**src/rtl/uart_command_decoder_if.sv**
```systemverilog
// Byte-strobe input and decoded-command output bundle for uart_command_decoder.
// Ports: rx_valid/rx_byte (receiver -> decoder), cmd_valid/cmd_address/cmd_data,
//        error/error_count/busy (decoder -> register/control logic).
interface uart_command_decoder_if;
    logic       rx_valid;
    logic [7:0] rx_byte;
    logic       cmd_valid;
    logic [7:0] cmd_address;
    logic [7:0] cmd_data;
    logic       error;
    logic [7:0] error_count;
    logic       busy;

    // master: the side feeding bytes and consuming commands
    modport master (
        output rx_valid, rx_byte,
        input  cmd_valid, cmd_address, cmd_data, error, error_count, busy
    );

    // slave: the decoder itself
    modport slave (
        input  rx_valid, rx_byte,
        output cmd_valid, cmd_address, cmd_data, error, error_count, busy
    );
endinterface

```
**src/rtl/uart_command_decoder.sv**
```systemverilog
// Purpose: assemble SYNC/address/data/checksum frames from UART byte strobes into commands.
// Latency: cmd_valid/error rise one cycle after the completing/breaking byte, 1-cycle pulses.
// Backpressure: none; every rx_valid cycle is consumed as a byte, no stall is possible.
// Ports: clock, reset (sync, active-high); bus (slave modport): rx_valid/rx_byte in,
//        cmd_valid/cmd_address/cmd_data, error/error_count, busy out.
module uart_command_decoder #(
    parameter logic [7:0] SYNC_BYTE      = 8'h55,
    parameter int         TIMEOUT_CYCLES = 50_000
) (
    input  logic                  clock,
    input  logic                  reset,
    uart_command_decoder_if.slave bus
);

    localparam int                CNT_W    = $clog2(TIMEOUT_CYCLES) + 1;
    localparam logic [CNT_W-1:0]  TMO_LAST = CNT_W'(TIMEOUT_CYCLES - 1);

    typedef enum logic [1:0] {
        IDLE     = 2'd0,
        ADDRESS  = 2'd1,
        DATA     = 2'd2,
        CHECKSUM = 2'd3
    } state_t;

    state_t           state;
    logic [7:0]       addr_q;
    logic [7:0]       data_q;
    logic [CNT_W-1:0] tmo_cnt;
    logic             cmd_vld_q;
    logic [7:0]       cmd_addr_q;
    logic [7:0]       cmd_dat_q;
    logic             err_vld_q;
    logic [7:0]       err_cnt_q;

    logic [7:0]       csum_exp;
    logic             tmo_hit;

    // 8-bit truncated sum; carry intentionally dropped
    assign csum_exp = addr_q + data_q;

    // A byte arriving on the expiry cycle takes priority, hence the !rx_valid term
    assign tmo_hit  = (state != IDLE) && !bus.rx_valid && (tmo_cnt == TMO_LAST);

    always_ff @(posedge clock) begin
        if (reset) begin
            state      <= IDLE;
            addr_q     <= 8'd0;
            data_q     <= 8'd0;
            tmo_cnt    <= '0;
            cmd_vld_q  <= 1'b0;
            cmd_addr_q <= 8'd0;
            cmd_dat_q  <= 8'd0;
            err_vld_q  <= 1'b0;
            err_cnt_q  <= 8'd0;
        end else begin
            cmd_vld_q <= 1'b0;
            err_vld_q <= 1'b0;

            // Inter-byte gap counter: idle frames and fresh bytes restart it
            if (state == IDLE || bus.rx_valid) begin
                tmo_cnt <= '0;
            end else begin
                tmo_cnt <= tmo_cnt + 1'b1;
            end

            if (tmo_hit) begin
                state     <= IDLE;
                err_vld_q <= 1'b1;
                if (err_cnt_q != 8'hFF) begin
                    err_cnt_q <= err_cnt_q + 8'd1;
                end
            end else if (bus.rx_valid) begin
                case (state)
                    IDLE: begin
                        // non-SYNC bytes between frames are dropped silently
                        if (bus.rx_byte == SYNC_BYTE) begin
                            state <= ADDRESS;
                        end
                    end
                    ADDRESS: begin
                        // SYNC value here is just an address, no resync
                        addr_q <= bus.rx_byte;
                        state  <= DATA;
                    end
                    DATA: begin
                        data_q <= bus.rx_byte;
                        state  <= CHECKSUM;
                    end
                    CHECKSUM: begin
                        state <= IDLE;
                        if (bus.rx_byte == csum_exp) begin
                            cmd_vld_q  <= 1'b1;
                            cmd_addr_q <= addr_q;
                            cmd_dat_q  <= data_q;
                        end else begin
                            err_vld_q <= 1'b1;
                            if (err_cnt_q != 8'hFF) begin
                                err_cnt_q <= err_cnt_q + 8'd1;
                            end
                        end
                    end
                    default: state <= IDLE;
                endcase
            end
        end
    end

    assign bus.cmd_valid   = cmd_vld_q;
    assign bus.cmd_address = cmd_addr_q;
    assign bus.cmd_data    = cmd_dat_q;
    assign bus.error       = err_vld_q;
    assign bus.error_count = err_cnt_q;
    assign bus.busy        = (state != IDLE);

endmodule

```
**src/flat_wrapper.sv**
```systemverilog
// flat-port wrapper written by rule: the top's interface ports become plain ports
module uart_command_decoder_flat 
#(
    parameter logic [7:0] SYNC_BYTE      = 8'h55,
    parameter int         TIMEOUT_CYCLES = 50_000
)
  (clock, reset, bus_rx_valid, bus_rx_byte, bus_cmd_valid, bus_cmd_address, bus_cmd_data, bus_error, bus_error_count, bus_busy);
  uart_command_decoder_if bus_i ();
  input  logic clock;
  input  logic reset;
  input wire logic [$bits(bus_i.rx_valid)-1:0] bus_rx_valid;
  input wire logic [$bits(bus_i.rx_byte)-1:0] bus_rx_byte;
  output wire logic [$bits(bus_i.cmd_valid)-1:0] bus_cmd_valid;
  output wire logic [$bits(bus_i.cmd_address)-1:0] bus_cmd_address;
  output wire logic [$bits(bus_i.cmd_data)-1:0] bus_cmd_data;
  output wire logic [$bits(bus_i.error)-1:0] bus_error;
  output wire logic [$bits(bus_i.error_count)-1:0] bus_error_count;
  output wire logic [$bits(bus_i.busy)-1:0] bus_busy;
  assign bus_i.rx_valid = bus_rx_valid;
  assign bus_i.rx_byte = bus_rx_byte;
  assign bus_cmd_valid = bus_i.cmd_valid;
  assign bus_cmd_address = bus_i.cmd_address;
  assign bus_cmd_data = bus_i.cmd_data;
  assign bus_error = bus_i.error;
  assign bus_error_count = bus_i.error_count;
  assign bus_busy = bus_i.busy;
  uart_command_decoder #(.SYNC_BYTE(SYNC_BYTE), .TIMEOUT_CYCLES(TIMEOUT_CYCLES)) u_core (.clock(clock), .reset(reset), .bus(bus_i));
endmodule
```
**config.mk**
```make
export PLATFORM = asap7
export DESIGN_NAME = uart_command_decoder_flat
export DESIGN_NICKNAME = d
export VERILOG_FILES = /design/src/rtl/uart_command_decoder_if.sv /design/src/rtl/uart_command_decoder.sv /design/src/flat_wrapper.sv
export SDC_FILE = /design/constraint.sdc
export NUM_CORES = 1
export LEC_CHECK = 0
export BUFFER_PORTS_ARGS = -buffer_cell BUFx4_ASAP7_75t_R
export CAP_MARGIN = 10
export CELL_PAD_IN_SITES_DETAIL_PLACEMENT = 0
export CELL_PAD_IN_SITES_GLOBAL_PLACEMENT = 1
export CORE_AREA = 1.5 1.5 14.2 14.4
export CORNER = WC
export DETAILED_ROUTE_END_ITERATION = 6
export DIE_AREA = 0 0 15.7 15.9
export HOLD_SLACK_MARGIN = 5.0
export PLACE_DENSITY = 0.56
export SKIP_CTS_REPAIR_TIMING = 1
export SYNTH_ARGS = -nofsm -noshare
export SYNTH_HDL_FRONTEND = slang
export SYNTH_SLANG_ARGS = --single-unit
```
**constraint.sdc**
```tcl
# times in ps, capacitances in fF
create_clock -name clock -period 680 [get_ports clock]
set_input_delay 34 -clock clock [delete_from_list [all_inputs] [get_ports clock]]
set_output_delay 34 -clock clock [all_outputs]
set_load 1 [all_outputs]
```
**asap7_excerpts/config.mk**
```make
# Excerpt of asap7/config.mk
# A value set with ?= is a default, which the design's own settings replace.
export DONT_USE_CELLS          = *x1p*_ASAP7* *xp*_ASAP7*
export DONT_USE_CELLS          += SDF* ICG*
export MIN_ROUTING_LAYER       ?= M2
export MIN_CLK_ROUTING_LAYER   ?= M4
export MAX_ROUTING_LAYER       ?= M7
```
**asap7_excerpts/tech.lef**
```lef
# Excerpt of asap7/lef/asap7_tech_1x_201209.lef
LAYER M1
  TYPE ROUTING ;
  DIRECTION VERTICAL ;
  PITCH 0.036 ;
  WIDTH 0.018 ;
END M1
LAYER M2
  TYPE ROUTING ;
  DIRECTION HORIZONTAL ;
  WIDTH 0.018 ;
  PITCH 0.045 0.036 ;
END M2
LAYER M3
  TYPE ROUTING ;
  DIRECTION VERTICAL ;
  PITCH 0.036 ;
  WIDTH 0.018 ;
END M3
LAYER M4
  TYPE ROUTING ;
  DIRECTION HORIZONTAL ;
  PITCH 0.048 ;
  WIDTH 0.024 ;
END M4
LAYER M5
  TYPE ROUTING ;
  DIRECTION VERTICAL ;
  PITCH 0.048 ;
  WIDTH 0.024 ;
END M5
LAYER M6
  TYPE ROUTING ;
  DIRECTION HORIZONTAL ;
  PITCH 0.064 ;
  WIDTH 0.032 ;
END M6
LAYER M7
  TYPE ROUTING ;
  DIRECTION VERTICAL ;
  PITCH 0.064 ;
  WIDTH 0.032 ;
  TYPE ROUTING ;
  DIRECTION VERTICAL ;
END M7
# Excerpt of asap7/lef/asap7sc7p5t_28_R_1x_220121a.lef
SITE asap7sc7p5t
  CLASS CORE ;
  SIZE 0.054 BY 0.270 ;
END asap7sc7p5t
```
**asap7_excerpts/setRC.tcl**
```tcl
# Excerpt of asap7/setRC.tcl
# Resistance in kohm and capacitance in fF, per um of wire. Final timing uses extracted values instead.
set_layer_rc -layer M2 -resistance 4.62311E-02 -capacitance 1.84542E-01
set_layer_rc -layer M3 -resistance 3.63251E-02 -capacitance 1.53955E-01
set_layer_rc -layer M4 -resistance 2.03083E-02 -capacitance 1.89434E-01
set_layer_rc -layer M5 -resistance 1.93005E-02 -capacitance 1.71593E-01
set_layer_rc -layer M6 -resistance 1.18619E-02 -capacitance 1.76146E-01
set_layer_rc -layer M7 -resistance 1.25311E-02 -capacitance 1.47030E-01
set_wire_rc -signal -resistance 3.23151E-02 -capacitance 1.73323E-01
set_wire_rc -clock -resistance 5.13971E-02 -capacitance 1.44549E-01
```
**asap7_excerpts/cells.lib**
```liberty
/* An excerpt, not the whole library; the values are those that the flow read. Cells: for some kinds
   of gate, the type with the most total area after synthesis (run 1). Some cells of the worst setup
   path after layout (run 1) are included. Delay tables are given for some arcs of that path. Where
   several tables fit an arc's edges, the slowest sets its delay; tables that set no delay on this
   path are left out. Units and nominal conditions, the same in each file, are given once. Other
   cells, attributes and tables are omitted. */
/* asap7/lib/NLDM/asap7sc7p5t_INVBUF_RVT_SS_nldm_220122.lib.gz */
library (asap7sc7p5t_INVBUF_RVT_SS_nldm_211120) {
  delay_model : table_lookup;
  capacitive_load_unit (1,ff);
  leakage_power_unit : "1pW";
  time_unit : "1ps";
  voltage_unit : "1V";
  input_threshold_pct_fall : 50;
  input_threshold_pct_rise : 50;
  nom_temperature : 100;
  nom_voltage : 0.63;
  output_threshold_pct_fall : 50;
  output_threshold_pct_rise : 50;
  slew_lower_threshold_pct_fall : 10;
  slew_lower_threshold_pct_rise : 10;
  slew_upper_threshold_pct_fall : 90;
  slew_upper_threshold_pct_rise : 90;
  operating_conditions (PVT_0P63V_100C) {
    process : 1;
    temperature : 100;
    voltage : 0.63;
  }
  cell (BUFx2_ASAP7_75t_R) {
    area : 0.0729;
    leakage_power () {
      value : 1885.9;
    }
    pin (Y) {
      direction : output;
      function : "A";
      max_capacitance : 92.16;
    }
    pin (A) {
      direction : input;
      capacitance : 0.5065;
    }
  }
}
/* asap7/lib/NLDM/asap7sc7p5t_OA_RVT_SS_nldm_211120.lib.gz */
library (asap7sc7p5t_OA_RVT_SS_nldm_211120) {
  cell (OA211x2_ASAP7_75t_R) {
    area : 0.11664;
    leakage_power () {
      value : 2244.72;
    }
    pin (Y) {
      direction : output;
      function : "(A1 * B * C) + (A2 * B * C)";
      max_capacitance : 92.16;
    }
    pin (A1) {
      direction : input;
      capacitance : 0.452518;
    }
    pin (A2) {
      direction : input;
      capacitance : 0.481403;
    }
    pin (B) {
      direction : input;
      capacitance : 0.364942;
    }
    pin (C) {
      direction : input;
      capacitance : 0.375156;
    }
  }
}
/* asap7/lib/NLDM/asap7sc7p5t_SEQ_RVT_SS_nldm_220123.lib */
library (asap7sc7p5t_SEQ_RVT_SS_nldm_220123) {
  cell (DFFHQNx1_ASAP7_75t_R) {
    area : 0.2916;
    leakage_power () {
      value : 3148.24;
    }
    pin (QN) {
      direction : output;
      function : "IQN";
      max_capacitance : 46.08;
    }
    pin (CLK) {
      direction : input;
      capacitance : 0.446638;
    }
    pin (D) {
      direction : input;
      capacitance : 0.524726;
    }
    ff (IQN,IQNN) {
      clocked_on : "CLK";
      next_state : "!D";
    }
  }
}
/* asap7/lib/NLDM/asap7sc7p5t_SIMPLE_RVT_SS_nldm_211120.lib.gz */
library (asap7sc7p5t_SIMPLE_RVT_SS_nldm_211120) {
  lu_table_template (delay_template_7x7_x1) {
    variable_1 : input_net_transition;
    variable_2 : total_output_net_capacitance;
  }
  cell (NAND2x1_ASAP7_75t_R) {
    area : 0.08748;
    leakage_power () {
      value : 1019.9;
    }
    pin (Y) {
      direction : output;
      function : "(!A) + (!B)";
      max_capacitance : 46.08;
    }
    pin (A) {
      direction : input;
      capacitance : 0.924899;
    }
    pin (B) {
      direction : input;
      capacitance : 0.924444;
    }
  }
  cell (OR5x1_ASAP7_75t_R) {
    area : 0.11664;
    pin (Y) {
      direction : output;
      function : "(A) + (B) + (C) + (D) + (E)";
      max_capacitance : 46.08;
      timing () {
        related_pin : "E";
        timing_sense : positive_unate;
        timing_type : combinational;
        cell_fall (delay_template_7x7_x1) {
          index_1 ("5, 10, 20, 40, 80, 160, 320");
          index_2 ("0.72, 1.44, 2.88, 5.76, 11.52, 23.04, 46.08");
          values ( \
            "70.6392, 77.7301, 88.9244, 106.953, 137.914, 195.008, 306.718", \
            "71.802, 78.8959, 90.0949, 108.141, 139.049, 196.184, 307.888", \
            "73.7134, 80.7947, 91.9709, 110.042, 140.961, 198.074, 309.776", \
            "76.7967, 83.8743, 95.0801, 113.129, 144.065, 201.161, 312.884", \
            "81.9727, 89.0235, 100.183, 118.266, 149.24, 206.321, 318.036", \
            "88.1221, 95.5176, 107.078, 125.597, 156.849, 214.146, 325.878", \
            "95.083, 102.879, 114.881, 134.086, 166.15, 224.027, 336.241" \
          );
        }
      }
    }
    pin (A) {
      direction : input;
      capacitance : 0.483058;
    }
    pin (B) {
      direction : input;
      capacitance : 0.434739;
    }
    pin (C) {
      direction : input;
      capacitance : 0.433194;
    }
    pin (D) {
      direction : input;
      capacitance : 0.434474;
    }
    pin (E) {
      direction : input;
      capacitance : 0.47167;
    }
  }
  cell (XNOR2x2_ASAP7_75t_R) {
    area : 0.16038;
    leakage_power () {
      value : 3279.96;
    }
    pin (Y) {
      direction : output;
      function : "(A * B) + (!A * !B)";
      max_capacitance : 92.16;
      timing () {
        related_pin : "A";
        timing_sense : negative_unate;
        timing_type : combinational;
        when : "!B";
        cell_fall (delay_template_7x7_x1) {
          index_1 ("5, 10, 20, 40, 80, 160, 320");
          index_2 ("1.44, 2.88, 5.76, 11.52, 23.04, 46.08, 92.16");
          values ( \
            "50.7673, 56.3379, 65.3392, 80.7869, 109.402, 165.441, 277.077", \
            "52.5217, 58.1019, 67.1152, 82.5435, 111.156, 167.175, 278.821", \
            "55.9613, 61.532, 70.52, 85.9452, 114.58, 170.627, 282.257", \
            "62.1239, 67.681, 76.6786, 92.1107, 120.769, 176.804, 288.444", \
            "70.9354, 76.5282, 85.5282, 100.951, 129.561, 185.586, 297.196", \
            "83.8612, 89.4026, 98.4174, 113.812, 142.421, 198.468, 310.076", \
            "102.893, 108.437, 117.478, 132.947, 161.579, 217.725, 329.188" \
          );
        }
      }
    }
    pin (A) {
      direction : input;
      capacitance : 0.902191;
    }
    pin (B) {
      direction : input;
      capacitance : 0.858791;
    }
  }
}
```
# Use of the excerpt's cells after synthesis (run 1)
# synth_cells_by_type
cell_type,n,total_area_um2
DFFHQNx1,61,17.788
NAND2x1,48,4.199
OA211x2,33,3.849
BUFx2,30,2.187
XNOR2x2,13,2.085
OR5x1,4,0.467
types not in the excerpt (29),176,16.475
all cells,365,47.050

# Worst setup path after layout (run 1), arc by arc
# With extracted wires. A load is pins plus wire; the timer also models wire resistance, so a delay can differ from the table's value at that load.
# layout_launch
path_type,register -> register
launch_clk_at_ps,90.7
# layout_arcs
cell_type,pins,edges,wire_delay_in_ps,in_slew_ps,load_cap_fF,cell_delay_ps
DFFHQNx1,CLK->QN,rise->rise,0.0,32.0,1.16,83.1
INVx1,A->Y,rise->fall,0.0,34.3,2.57,27.9
FAx1,B->CON,fall->rise,0.3,33.5,1.72,52.4
AO21x1,B->Y,rise->rise,0.1,79.6,1.04,40.7
AO22x1,B1->Y,rise->rise,0.1,24.2,0.93,36.1
XNOR2x2,A->Y,rise->fall,0.0,24.5,0.59,54.1
OR5x1,E->Y,fall->fall,0.0,14.5,0.56,71.0
OR4x1,B->Y,fall->fall,0.0,23.7,5.04,85.4
AO21x1,A1->Y,fall->fall,0.9,68.5,8.55,87.1
NAND2x1,B->Y,fall->rise,0.3,97.0,1.14,38.3
AND3x1,B->Y,rise->rise,0.1,43.3,0.57,41.5
# layout_path_end
arrival_time_ps,710.3
t_required_ps,750.2
setup_slack_ps,39.9

==> flow_summary_export.csv, run 1 <==
group,metric,value,unit
floorplanning,die_w,15.7,um
critical_path,path_max_fanout,10,
status,status,"completed",
global_routing,grt_pass1_vias,2802,
critical_path,r2r_slack,40,ps
floorplanning,num_rows,47,
synth,syn_inst,365,
critical_path,cpPeakStageDelay,87,ps
detailed_routing,drtAntennaViolNets,0,
pwr,p_per_area,3110,nW/um^2
critical_path,crit_family,"simple AND/OR/NAND/NOR gates",
finish,areaGrowthSynthToFinish,13.0,%
finish,finalNetCount,397,
synth,synth_comb_area_leader,"simple AND/OR/NAND/NOR gates",
synth,synth.area.top_cells,"DFFHQNx1 38%, NAND2x1 8.9%, OA211x2 8.2%",
hold_path,min_path_type,"in -> reg",
place,place_inst,458,
finish,final_area,53.2,sq um
detailed_routing,post-route-drc-count,0,
synth,synth-seq-area-share,37.8,%
detailed_routing,drt_pass1_iterations,2,
synth,yosysWarnings,1,
timing,worst_slew_pin_slew,266,ps
place,place_area,50.4,sq um
synth,yosysTopAreaCell,"DFFHQNx1",
timing,hold_viol,0,
timing,setup_viol,0,
clocking,clockBufferDepth,2,
timing,skew,5.70,ps
critical_path,start_kind,"flip-flop",
place,io_buffers,37,
clocking,cts_tree,"done",
place,gp_congestion,0.499,
place,hpwl,621,um
synth,syn-num-nets,377,
global_routing,grt.overflow.total,0,
finish,insertedDiodeCount,0,
global_routing,grt_use_total,4.34,%
critical_path,worst-setup-path-type,"reg -> reg",
floorplanning,die_area,250,sq um
finish,final_core_util,33.2,%
critical_path,end_kind,"flip-flop",
pwr,power.leakage,741,nW
synth,synth_top_area_share,37.8,%
synth,avgSynthCellArea,0.129,sq um
critical_path,worst_ep_arrival_time,710,ps
synth,synth-compound-area-share,16.5,%
critical_path,cpMostUsedCell,"AO21x1",
timing,rsz0062_at_grt,"false",
detailed_routing,drt_iter0_markers,69,
detailed_routing,drt-wirelength-per-cell,1.74,um
floorplanning,initial_core_util,29.3,%
global_routing,grt_pass1_wl,1350,um
clocking,cts.clk_slew.worst_paths,32,ps
critical_path,slowest_stage,"AO21x1",
finish,final_cell_count_no_fill,483,
synth,synth_adder_area_share,0.713,%
clocking,clock_latency,91,ps
timing,maxSlewViolCount,0,
synth,synth-simple-area-share,24.2,%
detailed_routing,via_per_inst,6.24,
timing,relSlewSlack,16.7,%
run,drv_cap,0,
synth,synth_flop_cell,"DFFHQNx1",
pwr,p_total,0.165,mW
timing,fin_crit_sh,94.1,%
synth,syn_area,47.1,sq um
clocking,htreeDepth,3,
detailed_routing,routed_wl,839,um
floorplanning,fp.dieH,15.9,um
floorplanning,core_area,160,sq um
synth,netlist_top_cells_count,"61 x DFFHQNx1, 48 x NAND2x1, 39 x INVx1, 33 x OA211x2, 30 x BUFx2",
synth,synth_most_common_cell,"DFFHQNx1",
finish,drive_gt1_share,41.4,%
synth,synth_cell_types,35,
synth,yosys.area_share.xor_xnor,8.55,%
critical_path,required,750,ps
pwr,irDropWorstVdd,0.880,mV
synth,ys_ff_latch,61,
critical_path,cp_num_buf_inv,1,
global_routing,grt_max_degree,31,
timing,tns,0,ps
clocking,clock-sinks,61,
critical_path,path_cells,"INVx1 -> FAx1 -> AO21x1 -> AO22x1 -> XNOR2x2 -> OR5x1 -> OR4x1 -> AO21x1 -> NAND2x1 -> AND3x1",
floorplanning,io_pins,38,
detailed_routing,via_count,3013,
finish,fillers,778,
timing,layout_min_cycle_time,640,ps
timing,fmax,1560,MHz
clocking,cts-buffers-inserted,9,
clocking,root_buffer,"BUFx4",
synth,synth_async_sr_flop_share,0,%
final cells by class:
type	count	area (sq um)	share of cell area (%)
well taps	94	2.74	5.16
clock inverters	1	0.0729	0.137
flip-flops and latches	61	17.8	33.5
clock buffers	14	2.00	3.76
inverters	39	1.71	3.21
repair buffers	58	5.35	10.1
multi-input cells	216	23.5	44.2
metal layers:
| metal | vias up | GRT usage, % | wire length [um] |
|---|---|---|---|
| M7 | - | 0 | 0 |
| M6 | 0 | 0 | 0 |
| M5 | 0 | 1.87 | 31 |
| M4 | 34 | 1.97 | 50 |
| M3 | 118 | 7.71 | 374 |
| M2 | 1630 | 9.78 | 384 |
| M1 | 1231 | - | - |
sequential cells by signal (all words and copies together), names as in the netlist:
register	cells
u_core.bus.error	1
u_core.data_q	8
u_core.state	2
u_core.bus.cmd_valid	1
u_core.tmo_cnt	17
u_core.bus.cmd_data	8
u_core.bus.error_count	8
u_core.bus.cmd_address	8
u_core.addr_q	8
cell usage in the layout, fill, tap and decap left out, drive strengths merged, types with 6 or more instances in the layout:
| cell type | netlist | routed |
|---|---|---|
| AND2 | 11 | 11 |
| AND3 | 19 | 19 |
| AO21 | 9 | 9 |
| BUF | 49 | 72 |
| DFFHQN | 61 | 61 |
| INV | 39 | 40 |
| NAND2 | 48 | 48 |
| NOR2 | 10 | 10 |
| OA211 | 33 | 33 |
| OR2 | 8 | 8 |
| OR3 | 11 | 11 |
| OR4 | 6 | 6 |
| XNOR2 | 14 | 14 |
| XOR2 | 11 | 11 |
report_power, final:
part | switching (mW) | internal, mW | total [mW] | leakage, nW
Clock | 0.0306 | 0.0443 | 0.0749 | 38.1
Combinational | 0.00276 | 0.00333 | 0.00664 | 550
Sequential | 0.0000403 | 0.0834 | 0.0836 | 152
through the flow:
stage	setup WS, ps	hold WS [ps]
after floorplan	43.6	59.4
after global placement	43.3	75.7
after detailed placement	36.4	75.1
after CTS	34.1	-29.7
after global routing	11.0	6.45
final	39.9	14.1
kinds of logic (layout without fill, tap and decap cells):
family | Yosys count | after routing
buffers and inverters | 88 | 112
and+or+nand+nor | 125 | 125
adders and majority gates | 2 | 2
xor gates and xnor gates | 25 | 25
AOI/OAI and AO/OA | 64 | 64
DFF | 61 | 61
worst paths after layout:
kind | startpoint | to | depth (start not counted)
min | bus_rx_byte[7] | u_core.addr_q[7] | 2
max reg2reg | u_core.addr_q[1] | u_core.bus.error_count[4] | 10
min reg2reg | u_core.bus.error_count[6] | u_core.bus.error_count[6] | 1
max | u_core.addr_q[1] | u_core.bus.error_count[4] | 10
worst register-to-register path: stages (launching register included):
cell	delay, ps
DFFHQNx1	83
INVx1	28
FAx1	53
AO21x1	41
AO22x1	36
XNOR2x2	54
OR5x1	71
OR4x1	85
AO21x1	88
NAND2x1	39
AND3x1	42
Power figures use the tool's default switching activity.
==> run 2, diff against run 1 <==
PLACE_DENSITY = 0.58   (was 0.56)
SKIP_LAST_GASP = 1   (was not set)
==> run 2 against run 1 <==
  * First-iteration DRC count grew 38%
  * Count of clock-buffer cells in the layout is 1 lower
  * Worst hold slack worse by 2.5 ps
  * Largest cell class unchanged
  * Highest routed layer unchanged
==> flow_summary_export.csv, run 2 (same netlist as run 1, synthesis figures left out) <==
group,metric,value,unit
finish,drive_gt1_share,41.4,%
detailed_routing,drtAntennaViolNets,0,
pwr,irDropWorstVdd,0.769,mV
place,hpwl,617,um
critical_path,path_cells,"NOR2x1 -> FAx1 -> AO21x1 -> AO22x1 -> XNOR2x2 -> OR5x1 -> OR4x1 -> AO21x1 -> NAND2x1 -> AND3x1",
critical_path,r2r_cells,10,
finish,final_area,52.8,sq um
critical_path,crit_start,"u_core.data_q[0]",
finish,regMostFlops,"u_core.tmo_cnt",
timing,hold_viol,0,
finish,insertedDiodeCount,0,
finish,final_common_cell,"DFFHQNx1",
timing,setup_viol,0,
detailed_routing,drt-wirelength-per-cell,1.73,um
clocking,htreeDepth,3,
timing,fin_crit_sh,94.5,%
detailed_routing,post-route-drc-count,0,
critical_path,reg2reg_from,"u_core.data_q[0]",
floorplanning,die_w,15.7,um
pwr,switching_share,21.6,%
critical_path,cpMostUsedCell,"AO21x1",
clocking,clockBufferDepth,2,
critical_path,required,751,ps
timing,maxSlewViolCount,0,
detailed_routing,via_count,2966,
status,status,"completed",
finish,final_cell_mix,"61 x DFFHQNx1, 48 x NAND2x1, 46 x BUFx4",
floorplanning,num_rows,47,
detailed_routing,drt_pass1_iterations,2,
global_routing,grt_pass1_vias,2792,
global_routing,grt_pass1_wl,1360,um
clocking,root_buffer,"BUFx4",
critical_path,slowest_stage,"AO21x1",
floorplanning,fp.dieH,15.9,um
global_routing,grt_use_total,4.31,%
critical_path,r2r_slack,37,ps
clocking,clock-sinks,61,
timing,relSlewSlack,28.3,%
critical_path,worst_ep_arrival_time,714,ps
finish,finalNetCount,397,
timing,rsz0062_at_grt,"false",
pwr,power.leakage,735,nW
run,drv_cap,0,
detailed_routing,via_per_inst,6.14,
clocking,cts_tree,"done",
detailed_routing,routed_wl,834,um
critical_path,crit_path_end,"u_core.bus.error_count[4]",
pwr,pwr-share-seq,54.6,%
timing,worst_slew_pin_slew,229,ps
clocking,cts.clk_slew.worst_paths,33,ps
detailed_routing,topRoutingLayerUsed,"M5",
pwr,power.internal,0.119,mW
finish,largest_reg_flops,17,
global_routing,grt_max_degree,40,
global_routing,grt.overflow.total,0,
place,io_buffers,37,
finish,final_core_util,32.9,%
critical_path,path_max_fanout,10,
critical_path,start_kind,"flip-flop",
timing,skew,6.73,ps
timing,tns,0,ps
detailed_routing,wl_m3,389,um
pwr,p_sw,0.0331,mW
timing,fmax,1560,MHz
timing,layout_min_cycle_time,643,ps
hold_path,min_path_type,"in -> reg",
critical_path,end_kind,"flip-flop",
place,gp_congestion,0.510,
floorplanning,initial_core_util,29.3,%
critical_path,cpPeakStageDelay,88,ps
pwr,power_frac_comb,4.3,%
floorplanning,die_area,250,sq um
detailed_routing,drt_iter0_markers,95,
detailed_routing,wl_m4,36,um
clocking,cts-buffers-inserted,9,
floorplanning,core_area,160,sq um
finish,areaGrowthSynthToFinish,12.3,%
place,place_area,50.4,sq um
pwr,clkPwrFrac,41.1,%
pwr,p_per_area,2900,nW/um^2
floorplanning,io_pins,38,
critical_path,worst-setup-path-type,"reg -> reg",
clocking,clock_latency,92,ps
detailed_routing,drt-m2-wl,381,um
critical_path,worstReg2RegEnd,"u_core.bus.error_count[4]",
run 2: worst min path at each step:
| stage | start | to | depth (start not counted) | slack (ps) |
|---|---|---|---|---|
| 4_1_cts | reset | u_core.bus.error | 2 | -29 |
| 2_1_floorplan | bus_rx_valid | u_core.state[0] | 2 | 59 |
| 6_report | bus_rx_byte[7] | u_core.addr_q[7] | 2 | 12 |
| 3_5_place_dp | reset | u_core.bus.error | 2 | 75 |
| 5_1_grt | bus_rx_byte[7] | u_core.data_q[7] | 2 | 5 |
| 3_3_place_gp | reset | u_core.bus.error | 2 | 75 |
run 2: critical path: cells and delay by family, from the launching register on:
kind	cells	cell delay, ps
compound gates	3	165
xor+xnor	1	54
fa+ha+maj	1	46
flops	1	87
simple gates	5	268
run 2: cell type report:
type / count / area, sq um
Inverter: 39 / 1.71
Timing Repair Buffer: 58 / 5.39
Fill cell: 792 / 108
Tap cell: 94 / 2.74
Clock inverter: 2 / 0.175
Sequential cell: 61 / 17.8
Clock buffer: 13 / 1.52
Multi-Input combinational cell: 216 / 23.5
run 2: metrics by stage:
step	worst slack [ps]	power (mW)	instances	hold slack [ps]
6_report	37.2	0.153	483	11.5
5_1_grt	13.0	0.158	483	5.07
4_1_cts	32.9	0.154	473	-29.4
3_5_place_dp	36.1	0.0927	458	74.9
3_3_place_gp	44.3	0.0927	458	75.1
2_1_floorplan	43.6	0.0907	365	59.4
run 2: routing by layer:
| layer | global-route usage [%] | up-vias |
|---|---|---|
| M7 | 0 | - |
| M6 | 0 | 0 |
| M5 | 1.46 | 0 |
| M4 | 2.11 | 36 |
| M3 | 7.84 | 81 |
| M2 | 9.67 | 1617 |
| M1 | - | 1232 |
run 2: power by group through the flow:
stage               Combinational, mW  Sequential (mW)  Clock [mW]
floorplan                     0.00382           0.0868           0
CTS                           0.00591           0.0836      0.0644
global route                  0.00699           0.0835      0.0672
detailed placement            0.00589           0.0868           0
finish                        0.00657           0.0836      0.0630
global placement              0.00590           0.0868           0
==> run 3, diff against run 2 <==
CORE_AREA = 1.5 1.5 14.9 13.7   (was 1.5 1.5 14.2 14.4)
DIE_AREA = 0 0 16.4 15.2   (was 0 0 15.7 15.9)
PLACE_DENSITY = 0.6   (was 0.58)
clock period = 530 ps   (was 680 ps; I/O delays follow)
==> run 3 against run 2 <==
  * The run now ends with negative setup slack unresolved
  * Worst hold slack better by 3.2 ps
  * Cell count is 7.7% higher
  * Combinational power rose by 32%
  * Largest power group is now the clock network
  * Sequential power up 28%
  * Total power is 47% higher
  * First-iteration DRC count is 25% lower
  * Clock skew fell by 0.88 ps
  * Die area decreased by 0.14%
  * Critical path type unchanged
==> flow_summary_export.csv, run 3 (same netlist as run 1, synthesis figures left out) <==
group,metric,value,unit
global_routing,use_m3,7.23,%
timing,fmax,1690,MHz
finish,finalNetCount,440,
clocking,cts_tree,"done",
critical_path,worstReg2RegEnd,"u_core.bus.cmd_data[3]",
pwr,irDropWorstVdd,1.05,mV
place,io_buffers,37,
floorplanning,initial_core_util,29.7,%
timing,fin_crit_sh,111,%
finish,insertedDiodeCount,0,
detailed_routing,post-route-drc-count,0,
clocking,clockBufferDepth,2,
timing,tns,-1358,ps
timing,setup_viol,26,
timing,worst_slack,-60.2,ps
status,violations,"negative setup slack",
global_routing,grt_max_degree,31,
critical_path,reg2reg_from,"u_core.addr_q[0]",
floorplanning,die_w,16.4,um
finish,final_common_cell,"DFFHQNx1",
timing,maxSlewViolCount,0,
clocking,root_buffer,"BUFx4",
clocking,clock-sinks,61,
floorplanning,fp.dieH,15.2,um
detailed_routing,routed_wl,889,um
critical_path,worst-setup-path-type,"reg -> reg",
pwr,power.leakage,848,nW
critical_path,end_kind,"flip-flop",
finish,largest_reg_flops,17,
critical_path,path_max_fanout,7,
timing,relSlewSlack,29.3,%
global_routing,grt_use_total,4.32,%
pwr,p_per_area,3940,nW/um^2
detailed_routing,drt_iter0_markers,71,
place,gp_congestion,0.519,
pwr,p_total,0.225,mW
finish,fillers,792,
critical_path,crit_start,"u_core.addr_q[0]",
hold_path,min_path_type,"in -> reg",
detailed_routing,drtAntennaViolNets,0,
place,hpwl,652,um
finish,final_cell_mix,"61 x DFFHQNx1, 57 x BUFx2, 46 x BUFx4",
floorplanning,die_area,249,sq um
finish,final_cell_count_no_fill,520,
detailed_routing,wl_m4,58,um
floorplanning,io_pins,38,
detailed_routing,drt-wirelength-per-cell,1.71,um
clocking,htreeDepth,3,
global_routing,grt.overflow.total,0,
global_routing,use_m2,10.3,%
timing,worst_slew_pin_slew,226,ps
timing,rsz0062_at_grt,"true",
global_routing,m4_usage,1.93,%
run,drv_cap,0,
critical_path,required,614,ps
critical_path,r2r_slack,-60,ps
hold_path,min_to,"u_core.bus.error",
detailed_routing,drt_pass1_iterations,3,
detailed_routing,via_count,3199,
place,place_inst,491,
floorplanning,core_area,158,sq um
timing,skew,5.85,ps
status,status,"complete, but fails checks",
clocking,cts.clk_slew.worst_paths,33,ps
timing,layout_min_cycle_time,590,ps
finish,regMostFlops,"u_core.tmo_cnt",
detailed_routing,wl_m3,387,um
floorplanning,num_rows,44,
hold_path,worstHoldStart,"reset",
hold_path,hold_depth,4,
critical_path,r2r_cells,10,
clocking,cts-buffers-inserted,9,
global_routing,busiest_layer,"M2",
detailed_routing,via_per_inst,6.15,
critical_path,start_kind,"flip-flop",
finish,drive_gt1_share,48.1,%
global_routing,grt_pass1_vias,2960,
finish,areaGrowthSynthToFinish,21.3,%
clocking,clock_latency,90,ps
critical_path,worst_ep_arrival_time,674,ps
timing,hold_viol,0,
global_routing,grt_pass1_wl,1370,um
detailed_routing,drt-m2-wl,411,um
==> run 3: cell types whose count changed in the layout (fill, tap and decap cells not counted), moves of 2 or more <==
cell     before  now
BUFx24        0    2
NAND2x1      48   45
NAND2x2       0    3
BUFx3         1    4
BUFx2        20   57
BUFx6f        1    3
==> run 3: worst max-delay path by stage <==
stage | depth (start not counted) | slack [ps] | endpoint
after floorplan | 12 | -92 | u_core.bus.cmd_data[4]
after global placement | 11 | -55 | u_core.bus.cmd_data[1]
after detailed placement | 11 | -60 | u_core.bus.cmd_data[1]
after CTS | 11 | -60 | u_core.bus.error_count[3]
after global routing | 11 | -78 | u_core.bus.cmd_data[3]
final | 10 | -60 | u_core.bus.cmd_data[3]
==> run 3: critical path: stages, from the launching register on <==
cell and delay [ps]:
DFFHQNx1 87, BUFx2 49, AO211x2 43, AO22x1 45, XNOR2x2 60, OR5x1 72, OR4x1 73, NOR2x2 39
BUFx6f 44, NAND2x1 14, OA211x2 55
==> run 3: power breakdown <==
part	internal, mW	total, mW	leakage, nW	switching, mW
logic	0.00446	0.00868	649	0.00357
registers	0.107	0.107	152	0.0000260
clock network	0.0698	0.109	46.0	0.0389
==> run 3: per-stage QoR <==
stage,hold slack (ps),instance area [sq um],setup slack (ps),util [%]
after floorplan,51.9,47.2,-92.1,-
after global placement,66.4,53.2,-54.7,33.6
after global routing,10.5,57.1,-78.5,36.0
after CTS,-36.7,55.6,-60.2,35.1
final,14.8,57.1,-60.2,36.0
after detailed placement,67.4,53.2,-60.0,33.6
==> run 3: area by class of cell <==
class	count	area [sq um]	share of cell area, %
flip-flops and latches	61	17.8	31.2
well taps	88	2.57	4.50
multi-input cells	216	23.7	41.5
inverters	39	1.72	3.02
repair buffers	101	8.91	15.6
clock buffers	15	2.39	4.19
==> run 3: layer usage <==
metal  up-vias  part of all wire (%)
M2        1738                    46
M7           -                     0
M1        1317                     -
M5           0                   3.5
M3         111                    44
M6           0                     0
M4          33                   6.5
